[src/rtl/apb_uart_pkg.sv]
// Shared definitions for the APB UART bridge: register map, STATUS/CTRL bit positions,
// TX FSM state type and a level-saturation helper.
package apb_uart_pkg;

    localparam logic [3:0] ADDR_TXDATA = 4'h0;
    localparam logic [3:0] ADDR_RXDATA = 4'h4;
    localparam logic [3:0] ADDR_STATUS = 4'h8;
    localparam logic [3:0] ADDR_CTRL   = 4'hC;

    localparam int unsigned ST_TX_LEVEL_LSB = 0;
    localparam int unsigned ST_RX_LEVEL_LSB = 8;
    localparam int unsigned ST_TX_EMPTY     = 16;
    localparam int unsigned ST_TX_FULL      = 17;
    localparam int unsigned ST_RX_EMPTY     = 18;
    localparam int unsigned ST_RX_FULL      = 19;
    localparam int unsigned ST_RX_OVF       = 20;
    localparam int unsigned ST_RX_FERR      = 21;

    localparam int unsigned CTRL_TX_EN  = 0;
    localparam int unsigned CTRL_RX_EN  = 1;
    localparam int unsigned CTRL_IE_RX  = 2;
    localparam int unsigned CTRL_IE_TX  = 3;
    localparam int unsigned CTRL_IE_ERR = 4;
    localparam int unsigned CTRL_W      = 5;

    typedef enum logic [1:0] {
        StIdle,
        StLoad,
        StWaitDone
    } tx_state_e;

    // STATUS level fields are 6 bits wide; deeper FIFOs clamp at 63.
    function automatic logic [5:0] sat_level(input logic [15:0] lvl);
        return (lvl > 16'd63) ? 6'd63 : lvl[5:0];
    endfunction

endpackage

[src/rtl/apb_uart_byte_fifo.sv]
// Byte FIFO that can push up to WR_BYTES and pop up to RD_BYTES bytes per cycle.
// A push is taken only if the space existed before the cycle; a pop only if enough bytes exist.
module apb_uart_byte_fifo
    import apb_uart_pkg::*;
#(
    parameter int unsigned DEPTH    = 16,
    parameter int unsigned WR_BYTES = 4,
    parameter int unsigned RD_BYTES = 4,
    localparam int unsigned AW      = $clog2(DEPTH),
    localparam int unsigned LW      = AW + 1
) (
    input  logic                  clk,
    input  logic                  rst_n,
    input  logic [2:0]            push_cnt,
    input  logic [8*WR_BYTES-1:0] wdata,
    input  logic [2:0]            pop_cnt,
    output logic [8*RD_BYTES-1:0] rdata,
    output logic [LW-1:0]         level,
    output logic                  full,
    output logic                  empty
);

    logic [7:0]    mem [DEPTH];
    logic [AW-1:0] wr_ptr_q, rd_ptr_q;
    logic [LW-1:0] level_q, free;
    logic          do_push, do_pop;

    assign free    = LW'(DEPTH) - level_q;
    assign do_push = (push_cnt != 3'd0) && (free >= LW'(push_cnt));
    assign do_pop  = (pop_cnt != 3'd0) && (level_q >= LW'(pop_cnt));

    always_ff @(posedge clk) begin
        if (!rst_n) begin
            wr_ptr_q <= '0;
            rd_ptr_q <= '0;
            level_q  <= '0;
        end else begin
            if (do_push) wr_ptr_q <= wr_ptr_q + AW'(push_cnt);
            if (do_pop)  rd_ptr_q <= rd_ptr_q + AW'(pop_cnt);
            level_q <= level_q + (do_push ? LW'(push_cnt) : '0) - (do_pop ? LW'(pop_cnt) : '0);
        end
    end

    always_ff @(posedge clk) begin
        if (do_push) begin
            for (int i = 0; i < int'(WR_BYTES); i++) begin
                if (i < int'(push_cnt)) mem[wr_ptr_q + AW'(i)] <= wdata[8*i +: 8];
            end
        end
    end

    always_comb begin
        rdata = '0;
        for (int i = 0; i < int'(RD_BYTES); i++) begin
            rdata[8*i +: 8] = mem[rd_ptr_q + AW'(i)];
        end
    end

    assign level = level_q;
    assign full  = (level_q == LW'(DEPTH));
    assign empty = (level_q == '0);

endmodule

[src/rtl/apb_uart_bridge.sv]
// APB slave bridging word accesses to byte-wide UART TX/RX FIFOs with a TX handshake FSM.
// Optional APB_UART_PSLVERR_EN: stalls and undefined offsets return pslverr instead of waiting.
module apb_uart_bridge
    import apb_uart_pkg::*;
#(
    parameter int unsigned TX_DEPTH       = 16,
    parameter int unsigned RX_DEPTH       = 16,
    parameter int unsigned BYTES_PER_WORD = 4
) (
    input  logic        clk,
    input  logic        rst_n,
    input  logic        psel,
    input  logic        penable,
    input  logic        pwrite,
    input  logic [3:0]  paddr,
    input  logic [31:0] pwdata,
    output logic [31:0] prdata,
    output logic        pready,
    output logic        pslverr,
    output logic [7:0]  tx_data,
    output logic        tx_start,
    input  logic        tx_done,
    input  logic [7:0]  rx_data,
    input  logic        rx_done,
    input  logic        rx_err,
    output logic        tx_en,
    output logic        rx_en,
    output logic        irq
);

    localparam int unsigned TXLW = $clog2(TX_DEPTH) + 1;
    localparam int unsigned RXLW = $clog2(RX_DEPTH) + 1;
    localparam logic [2:0]  BPW  = 3'(BYTES_PER_WORD);

    logic [TXLW-1:0]   tx_level;
    logic              tx_full, tx_empty;
    logic [7:0]        tx_head;
    logic [RXLW-1:0]   rx_level;
    logic              rx_full, rx_empty;
    logic [31:0]       rx_rdata;
    logic [CTRL_W-1:0] ctrl_q;
    logic              rx_ovf_q, rx_ferr_q;
    tx_state_e         tx_state_q;

    logic        access, stall, err, done;
    logic        tx_room, rx_avail;
    logic        wr_tx, rd_rx, wr_status, wr_ctrl;
    logic        rx_fire;
    logic [31:0] status_word;

    assign access   = psel & penable;
    assign tx_room  = (TXLW'(TX_DEPTH) - tx_level) >= TXLW'(BPW);
    assign rx_avail = rx_level >= RXLW'(BPW);
    assign stall    = (pwrite && (paddr == ADDR_TXDATA) && !tx_room) ||
                      (!pwrite && (paddr == ADDR_RXDATA) && !rx_avail);

`ifdef APB_UART_PSLVERR_EN
    logic addr_valid;
    assign addr_valid = (paddr == ADDR_TXDATA) || (paddr == ADDR_RXDATA) ||
                        (paddr == ADDR_STATUS) || (paddr == ADDR_CTRL);
    assign err        = stall | ~addr_valid;
    assign pready     = rst_n & access;
    assign pslverr    = rst_n & access & err;
`else
    assign err        = 1'b0;
    assign pready     = rst_n & access & ~stall;
    assign pslverr    = 1'b0;
`endif

    // An access has side effects only in the cycle it completes without error.
    assign done      = pready & ~err;
    assign wr_tx     = done & pwrite & (paddr == ADDR_TXDATA);
    assign rd_rx     = done & ~pwrite & (paddr == ADDR_RXDATA);
    assign wr_status = done & pwrite & (paddr == ADDR_STATUS);
    assign wr_ctrl   = done & pwrite & (paddr == ADDR_CTRL);
    assign rx_fire   = rx_done & ctrl_q[CTRL_RX_EN];

    apb_uart_byte_fifo #(
        .DEPTH    (TX_DEPTH),
        .WR_BYTES (4),
        .RD_BYTES (1)
    ) u_tx_fifo (
        .clk      (clk),
        .rst_n    (rst_n),
        .push_cnt (wr_tx ? BPW : 3'd0),
        .wdata    (pwdata),
        .pop_cnt  ((tx_state_q == StLoad) ? 3'd1 : 3'd0),
        .rdata    (tx_head),
        .level    (tx_level),
        .full     (tx_full),
        .empty    (tx_empty)
    );

    apb_uart_byte_fifo #(
        .DEPTH    (RX_DEPTH),
        .WR_BYTES (1),
        .RD_BYTES (4)
    ) u_rx_fifo (
        .clk      (clk),
        .rst_n    (rst_n),
        .push_cnt ((rx_fire && !rx_full) ? 3'd1 : 3'd0),
        .wdata    (rx_data),
        .pop_cnt  (rd_rx ? BPW : 3'd0),
        .rdata    (rx_rdata),
        .level    (rx_level),
        .full     (rx_full),
        .empty    (rx_empty)
    );

    always_comb begin
        status_word = '0;
        status_word[ST_TX_LEVEL_LSB +: 6] = sat_level(16'(tx_level));
        status_word[ST_RX_LEVEL_LSB +: 6] = sat_level(16'(rx_level));
        status_word[ST_TX_EMPTY]          = tx_empty;
        status_word[ST_TX_FULL]           = tx_full;
        status_word[ST_RX_EMPTY]          = rx_empty;
        status_word[ST_RX_FULL]           = rx_full;
        status_word[ST_RX_OVF]            = rx_ovf_q;
        status_word[ST_RX_FERR]           = rx_ferr_q;
    end

    always_comb begin
        prdata = '0;
        if (done && !pwrite) begin
            case (paddr)
                ADDR_RXDATA: begin
                    for (int i = 0; i < 4; i++) begin
                        if (i < int'(BYTES_PER_WORD)) prdata[8*i +: 8] = rx_rdata[8*i +: 8];
                    end
                end
                ADDR_STATUS: prdata = status_word;
                ADDR_CTRL:   prdata[CTRL_W-1:0] = ctrl_q;
                default:     prdata = '0;
            endcase
        end
    end

    // New error events win over a simultaneous write-one-to-clear.
    always_ff @(posedge clk) begin
        if (!rst_n) begin
            ctrl_q    <= '0;
            rx_ovf_q  <= 1'b0;
            rx_ferr_q <= 1'b0;
        end else begin
            if (wr_ctrl) ctrl_q <= pwdata[CTRL_W-1:0];
            rx_ovf_q  <= (rx_ovf_q & ~(wr_status & pwdata[ST_RX_OVF])) | (rx_fire & rx_full);
            rx_ferr_q <= (rx_ferr_q & ~(wr_status & pwdata[ST_RX_FERR])) | (rx_fire & rx_err);
        end
    end

    always_ff @(posedge clk) begin
        if (!rst_n) begin
            tx_state_q <= StIdle;
            tx_data    <= 8'h00;
            tx_start   <= 1'b0;
        end else begin
            tx_start <= 1'b0;
            case (tx_state_q)
                StIdle: begin
                    if (ctrl_q[CTRL_TX_EN] && !tx_empty) tx_state_q <= StLoad;
                end
                StLoad: begin
                    tx_data    <= tx_head;
                    tx_start   <= 1'b1;
                    tx_state_q <= StWaitDone;
                end
                StWaitDone: begin
                    if (tx_done) tx_state_q <= StIdle;
                end
                default: tx_state_q <= StIdle;
            endcase
        end
    end

    assign tx_en = ctrl_q[CTRL_TX_EN];
    assign rx_en = ctrl_q[CTRL_RX_EN];
    assign irq   = (ctrl_q[CTRL_IE_RX] & rx_avail) |
                   (ctrl_q[CTRL_IE_TX] & tx_empty) |
                   (ctrl_q[CTRL_IE_ERR] & (rx_ovf_q | rx_ferr_q));

endmodule

[config.mk]
export PLATFORM = ihp-sg13g2
export DESIGN_NAME = apb_uart_bridge
export DESIGN_NICKNAME = d
export VERILOG_FILES = /design/src/rtl/apb_uart_pkg.sv /design/src/rtl/apb_uart_byte_fifo.sv /design/src/rtl/apb_uart_bridge.sv
export SDC_FILE = /design/constraint.sdc
export NUM_CORES = 1
export LEC_CHECK = 0
export BUFFER_PORTS_ARGS = -buffer_cell sg13g2_buf_2
export CAP_MARGIN = 15
export CORE_MARGIN = 25
export CORE_UTILIZATION = 51
export DETAILED_ROUTE_END_ITERATION = 8
export PLACE_DENSITY = 0.82
export SLEW_MARGIN = 20
export SYNTH_ARGS = -nofsm -noshare
export SYNTH_HDL_FRONTEND = slang
export SYNTH_SLANG_ARGS = --single-unit
export TNS_END_PERCENT = 5
[constraint.sdc]
create_clock -name clk -period 2.5 [get_ports clk]
set_input_delay 0.125 -clock clk [delete_from_list [all_inputs] [get_ports clk]]
set_output_delay 0.125 -clock clk [all_outputs]
set_load 0.02 [all_outputs]
==> flow_metrics.py, run 1 <==
metrics = {
    "global_route": {
        "grt_pass1_wl_um": 67500,
        "overflow": 0,
        "gr-usage-metal4_pct": 0.302,
        "globalRoutemetal2Util_pct": 20.3,
        "gr-max-usage-layer": "Metal2",
        "grt_pass1_vias": 8981,
        "gr-usage-all-layers_pct": 7.85,
        "gr-usage-metal3_pct": 11.7,
        "grt_max_degree": 9,
        "antenna_found_initial": 0,
    },
    "sta": {
        "drv_fanout": 0,
        "slew_viol_final": 0,
        "tightest_slew_ns": 0.693,
        "rsz0062_at_grt": "false",
        "min_period_ns": 2.00,
        "slew_headroom_pct": 72.4,
        "final_hold_viol_count": 0,
        "fin_ws_ns": 0.503,
        "setup_viol": 0,
        "fmax_ghz": 0.501,
        "tns_ns": 0,
        "hold_slack_ns": 0.0423,
        "min_period_over_period_pct": 79.9,
        "finClkSkew_ns": 0.00898,
    },
    "die": {
        "ios": 98,
        "die_x_um": 273,
        "die_h_um": 273,
        "tap_cells": 0,
        "initial_core_util_pct": 52.1,
        "design.die.area_um2": 74700,
        "core-area_um2": 48800,
        "placementRows": 58,
    },
    "critical_path": {
        "crit_top_cell": "buf_1",
        "crit_path_cell_trace": "dlygate4sd3_1 -> buf_2 -> and4_1 -> nand2_2 -> nor4_2 -> buf_1 -> nand3b_1 -> buf_1 -> mux2_1",
        "worst-setup-path-type": "input pin to flip-flop",
        "timing.critical_path.buf_inv": 4,
        "cp.arrival_ns": 2.18,
        "path_delay_family": "simple AND/OR/NAND/NOR gates",
        "slowest_delay_ns": 0.44,
        "path_max_fanout": 8,
        "cp.required_ns": 2.69,
        "critPathCaptureType": "flip-flop",
        "start_kind": "input pin",
        "cpMaxStageDelayCell": "nand3b_1",
    },
    "synth": {
        "yosysTopAreaCell": "dfrbpq_1",
        "synth_cell_types": 34,
        "synth_seq_cells": 298,
        "ys_top_cells_by_count": "dfrbpq_1, mux2_1, mux4_1",
        "syn_inst": 996,
        "synth_area_leaders": "dfrbpq_1, mux2_1, mux4_1",
        "syn_avg_cell_area_um2": 25.5,
        "synth_flop_cell": "dfrbpq_1",
        "syn_area_um2": 25400,
        "synth_most_common_cell": "dfrbpq_1",
        "ys_warn_count": 1,
        "synth_top_area_share_pct": 57.4,
        "ys_seq_area_share_pct": 57.4,
    },
    "clock_network": {
        "cts_resized": 0,
        "cts_setup_buffers": 0,
        "tritoncts": "done",
        "clock_latency_ns": 0.31,
        "clk_path_buf_depth": 3,
        "path_clk_slew_ns": 0.02,
        "htree_num_levels": 3,
        "cts.sinks": 298,
        "holdBufCountCts": 2,
        "cts_buffers": 47,
        "root_buffer": "buf_8",
    },
    "route": {
        "metal3_length_um": 18500,
        "dr.first_iter.drc_count": 457,
        "viasPerCell": 5.98,
        "vias": 8449,
        "wl_per_cell_um": 31.6,
        "drcViolationCount": 0,
        "postRouteAntennaNets": 0,
        "route.metal4.wl_um": 1460,
        "wl_metal2_um": 24700,
        "firstDrtPassIters": 4,
        "finalWirelength_um": 44700,
    },
    "place": {
        "dp_hpwl_um": 34300,
        "placed_area_um2": 28000,
        "gp_congestion": 0.490,
        "place_ws_ns": 0.542,
        "port_buffers": 96,
    },
    "cells_and_area": {
        "area_delta_synth_final_pct": 18.3,
        "final_layout_size_suffix_gt1_share_pct": 11.5,
        "antenna_cells": 0,
        "nets": 1465,
        "utilization_pct": 61.6,
        "design_area_um2": 30100,
    },
    "pwr": {
        "seqPwrFrac_pct": 60.8,
        "combPwrFrac_pct": 2.0,
        "internal_power_mw": 9.24,
        "ir_worst_vdd_mv": 6.84,
        "p_switching_mw": 1.52,
        "p_leak_nw": 1380,
        "power.density_nw_per_um2": 357,
        "switching_share_pct": 14.1,
        "pwr-share-clk_pct": 37.2,
    },
    "flow_run": {
        "drv_cap": 0,
    },
    "min_path": {
        "hold_class": "input pin to flip-flop",
    },
    "status": {
        "outcome": "finished clean",
    },
}
[cells in the final DEF, fill, tap and decap left out, drive strengths merged, types with 2 or more instances in the layout]
cell and n:
nand2 43, nand4 3, and2 16, mux2 273
dfrbpq 298, nor2 46, nand2b 11, xnor2 9
mux4 64, dlygate4sd3 2, a22oi 28, nor2b 21
a21o 3, nand3 23, nor3 13, nor4 3
xor2 7, tiehi 298, a21oi 8, nand3b 6
buf 217, o21ai 9, inv 10
[per-stage QoR]
stage                     std cells  total power [mW]
after floorplan                1293              6.71
after global placement         1362              6.79
after detailed placement       1362              6.79
after CTS                      1414              10.8
after global routing           1414              11.0
final                          1414              10.8
[logic make-up after synthesis]
group	count (synthesis)	share of synthesized area, %
simple gates	187	6.37
flops	298	57.4
xor+xnor	16	0.914
other cells	2	0.0571
buf+inv	108	4.20
compound gates	48	1.95
mux	337	29.1
[power groups by stage]
stage | Sequential, mW | Combinational (mW) | Clock [mW]
after floorplan | 6.58 | 0.126 | 0
after global placement | 6.59 | 0.200 | 0
after detailed placement | 6.59 | 0.203 | 0
after CTS | 6.54 | 0.206 | 4.03
after global routing | 6.54 | 0.241 | 4.19
final | 6.54 | 0.215 | 4.00
[cell type report]
| type | instances | area, µm² |
|---|---|---|
| inverters | 10 | 56.2 |
| fillers | 2237 | 18800 |
| repair buffers | 169 | 1440 |
| clock buffers | 50 | 2070 |
| multi-input cells | 588 | 9740 |
| tie cells | 299 | 2170 |
| flip-flops and latches | 298 | 14600 |
[routing by layer]
metal | part of all wire (%) | up-vias
Metal1 | - | 4415
Metal2 | 55 | 3861
Metal3 | 42 | 173
Metal5 | 0 | -
Metal4 | 3.3 | 0
[path summary, 6_finish.rpt]
| check | from | end | slack (ns) | depth (start not counted) |
|---|---|---|---|---|
| setup reg to reg | u_tx_fifo.level[3] | u_tx_fifo.mem[9][4] | 0.52 | 7 |
| hold / removal | pwdata[24] | u_tx_fifo.mem[7][0] | 0.04 | 2 |
| setup / recovery | rst_n | u_tx_fifo.mem[9][4] | 0.50 | 9 |
| hold reg to reg | tx_state_q[1] | tx_state_q[0] | 0.30 | 1 |
[registers in the layout (all words and copies together) (netlist names), named ones only]
register,flops
rx_ferr_q,1
u_tx_fifo.mem,128
ctrl_q,5
u_tx_fifo.wr_ptr_q,2
tx_data,8
u_tx_fifo.rd_ptr_q,4
u_rx_fifo.level,5
u_rx_fifo.mem,128
tx_state_q,2
rx_ovf_q,1
u_tx_fifo.level,5
u_rx_fifo.wr_ptr_q,4
u_rx_fifo.rd_ptr_q,2
tx_start,1
No activity file was read; power rests on OpenSTA's default activity.
==> run 2: changes to the inputs <==
--- a/config.mk
+++ b/config.mk
@@ -5,12 +5,13 @@
 export SDC_FILE = /design/constraint.sdc
 export NUM_CORES = 1
 export LEC_CHECK = 0
+export ABC_AREA = 1
 export BUFFER_PORTS_ARGS = -buffer_cell sg13g2_buf_2
 export CAP_MARGIN = 15
 export CORE_MARGIN = 25
 export CORE_UTILIZATION = 51
 export DETAILED_ROUTE_END_ITERATION = 8
-export PLACE_DENSITY = 0.82
+export PLACE_DENSITY = 0.81
 export SLEW_MARGIN = 20
 export SYNTH_ARGS = -nofsm -noshare
 export SYNTH_HDL_FRONTEND = slang
==> constraint.sdc (replaced) <==
create_clock -name clk -period 1.9 [get_ports clk]
set_input_delay 0.095 -clock clk [delete_from_list [all_inputs] [get_ports clk]]
set_output_delay 0.095 -clock clk [all_outputs]
set_load 0.02 [all_outputs]
==> run 2 against run 1 <==
- worst setup slack got worse by 0.35 ns
- critical path depth is 2 higher
- final cell count up 55%
- critical endpoint is now prdata[19]
==> flow_metrics.py, run 2 <==
metrics = {
    "cells_and_area": {
        "top_regs": "u_rx_fifo.mem (128), u_tx_fifo.mem (128), tx_data (8)",
        "instances_no_fill": 2185,
        "final_layout_size_suffix_gt1_share_pct": 9.38,
        "layout_common_cells": "o21ai_1, nand2_1, dfrbpq_1, tiehi, a21oi_1",
        "final_common_cell": "o21ai_1",
        "nets": 2236,
        "antenna_cells": 0,
        "area_delta_synth_final_pct": 21.0,
    },
    "sta": {
        "tns_ns": 0,
        "min_period_over_period_pct": 91.9,
        "slew_viol_final": 0,
        "min_period_ns": 1.75,
        "rsz0062_at_grt": "false",
        "tightest_slew_ns": 0.324,
        "fin_ws_ns": 0.154,
        "drv_fanout": 0,
        "slew_headroom_pct": 87.1,
        "final_hold_viol_count": 0,
        "fmax_ghz": 0.573,
        "hold_slack_ns": 0.0369,
        "finClkSkew_ns": 0.0142,
        "setup_viol": 0,
    },
    "synth": {
        "synth_area_leaders": "dfrbpq_1, o21ai_1, nand2_1",
        "synth_top_area_share_pct": 55.4,
        "synth_flop_cell": "dfrbpq_1",
        "synth_comb_area_leader": "compound AO/OA/AOI/OAI gates",
        "synth_seq_cells": 298,
        "synthMuxAreaShare_pct": 1.10,
        "syn_area_um2": 26300,
        "syn_avg_cell_area_um2": 15.8,
        "yosys.area_share.simple_pct": 15.8,
        "synth_most_common_cell": "o21ai_1",
        "ys_seq_area_share_pct": 55.4,
        "yosysTopAreaCell": "dfrbpq_1",
        "ys_warn_count": 1,
        "ys_top_cells_by_count": "o21ai_1, nand2_1, dfrbpq_1",
        "synth-compound-area-share_pct": 19.2,
        "synth-xor-area-share_pct": 0.165,
        "syn_inst": 1663,
        "synth_cell_types": 35,
    },
    "place": {
        "gp_congestion": 0.521,
        "dp_hpwl_um": 41600,
        "dp_cells": 2102,
        "place_ws_ns": 0.249,
        "port_buffers": 96,
    },
    "clock_network": {
        "root_buffer": "buf_8",
        "cts.sinks": 298,
        "clk_path_buf_depth": 3,
        "tritoncts": "done",
        "clock_latency_ns": 0.31,
        "htree_num_levels": 3,
        "cts_buffers": 47,
        "path_clk_slew_ns": 0.03,
    },
    "route": {
        "finalWirelength_um": 54300,
        "wl_per_cell_um": 24.9,
        "postRouteAntennaNets": 0,
        "dr.first_iter.drc_count": 791,
        "firstDrtPassIters": 4,
        "vias": 12800,
        "viasPerCell": 5.88,
        "drcViolationCount": 0,
    },
    "critical_path": {
        "start_kind": "flip-flop",
        "rrSetupSlack_ns": 0.23,
        "cp.required_ns": 1.80,
        "r2r_start": "u_tx_fifo.level[1]",
        "timing.rr.end": "u_tx_fifo.mem[2][7]",
        "reg2reg_depth": 11,
        "worst-setup-path-type": "flip-flop to output port",
        "path_max_fanout": 8,
        "critPathCaptureType": "output port",
        "cp.arrival_ns": 1.65,
    },
    "global_route": {
        "grt_pass1_wl_um": 84000,
        "grt_max_degree": 9,
        "gr-usage-all-layers_pct": 9.11,
        "antenna_found_initial": 0,
        "grt_pass1_vias": 12400,
        "overflow": 0,
    },
    "pwr": {
        "p_leak_nw": 1350,
        "power.density_nw_per_um2": 444,
        "ir_worst_vdd_mv": 8.40,
    },
    "min_path": {
        "holdPathEnd": "u_tx_fifo.mem[15][3]",
        "hold_path_depth": 3,
        "hold_class": "input pin to flip-flop",
        "hp-start": "pwdata[27]",
    },
    "die": {
        "die_x_um": 277,
        "tap_cells": 0,
        "die_h_um": 277,
        "ios": 98,
        "placementRows": 59,
        "core-area_um2": 50500,
        "design.die.area_um2": 76900,
        "initial_core_util_pct": 52.1,
    },
    "status": {
        "outcome": "finished clean",
    },
    "flow_run": {
        "drv_cap": 0,
    },
}
-- run 2: cell types whose count changed after synthesis, sizes merged, moves of 35 or more --
cell   previous run  this run
mux4             64         0
nand3            23        58
inv              10       154
o21ai             9       350
nand2            43       334
a21oi             8       167
mux2            273        16
-- run 2: repair_timing --
action	CTS	global route
endpoints found under the setup margin	0	25
hold buffers	31	0
gates resized for setup	0	3
setup buffers	0	2
endpoints found under the hold margin	40	0
-- run 2: power breakdown --
| part | internal (mW) | switching, mW |
|---|---|---|
| registers | 8.50 | 0.0235 |
| logic | 0.113 | 0.230 |
| clock network | 3.47 | 1.81 |
| total | 12.1 | 2.07 |
-- run 2: through the flow --
stage	instance area, µm²	total power, mW	util [%]
finish	31900	14.2	63.1
global route	31900	14.4	63.1
CTS	31900	14.2	63.0
detailed placement	29300	8.88	57.9
global placement	29300	8.87	57.9
floorplan	28500	8.77	-
-- run 2: kinds of logic (layout without fill, tap and decap cells) --
kind of cell / after synthesis / count (layout)
DFF: 298 / 298
and+or+nand+nor: 520 / 520
buffers and inverters: 276 / 501
xor gates and xnor gates: 3 / 3
muxes: 16 / 16
other: 2 / 299
AOI/OAI and AO/OA: 548 / 548
-- run 2: critical path: stages, from the launching register on --
cell      delay, ns
dfrbpq_1       0.20
nor2_2         0.10
nor2_2         0.05
nand2_2        0.03
nand2_2        0.05
a21oi_2        0.12
nand4_1        0.14
inv_1          0.16
buf_1          0.19
nand2_1        0.08
o21ai_1        0.08
buf_2          0.15
-- run 2: area by class of cell --
type / count / area [µm²]
fillers: 2508 / 18600
flip-flops and latches: 298 / 14600
multi-input cells: 1087 / 9550
repair buffers: 297 / 2630
tie cells: 299 / 2170
clock buffers: 50 / 2070
inverters: 154 / 858
-- run 2: worst max-delay path by stage --
stage	depth (start not counted)	slack (ns)	start	to
6_report	11	0.15	u_tx_fifo.level[1]	prdata[19]
5_1_grt	11	0.009	u_tx_fifo.level[3]	prdata[10]
4_1_cts	10	0.02	u_tx_fifo.level[3]	prdata[31]
3_5_place_dp	10	0.25	u_tx_fifo.level[3]	u_tx_fifo.mem[2][7]
3_3_place_gp	13	0.34	u_tx_fifo.level[1]	u_tx_fifo.mem[13][0]
2_1_floorplan	10	0.67	u_tx_fifo.level[1]	prdata[10]
-- run 2: layer usage --
metal / vias up / GRT usage, % / wire length (µm)
Metal5: - / 0 / 21
Metal1: 6466 / - / -
Metal3: 526 / 12.5 / 20900
Metal2: 5854 / 24.8 / 29800
Metal4: 2 / 0.474 / 3570
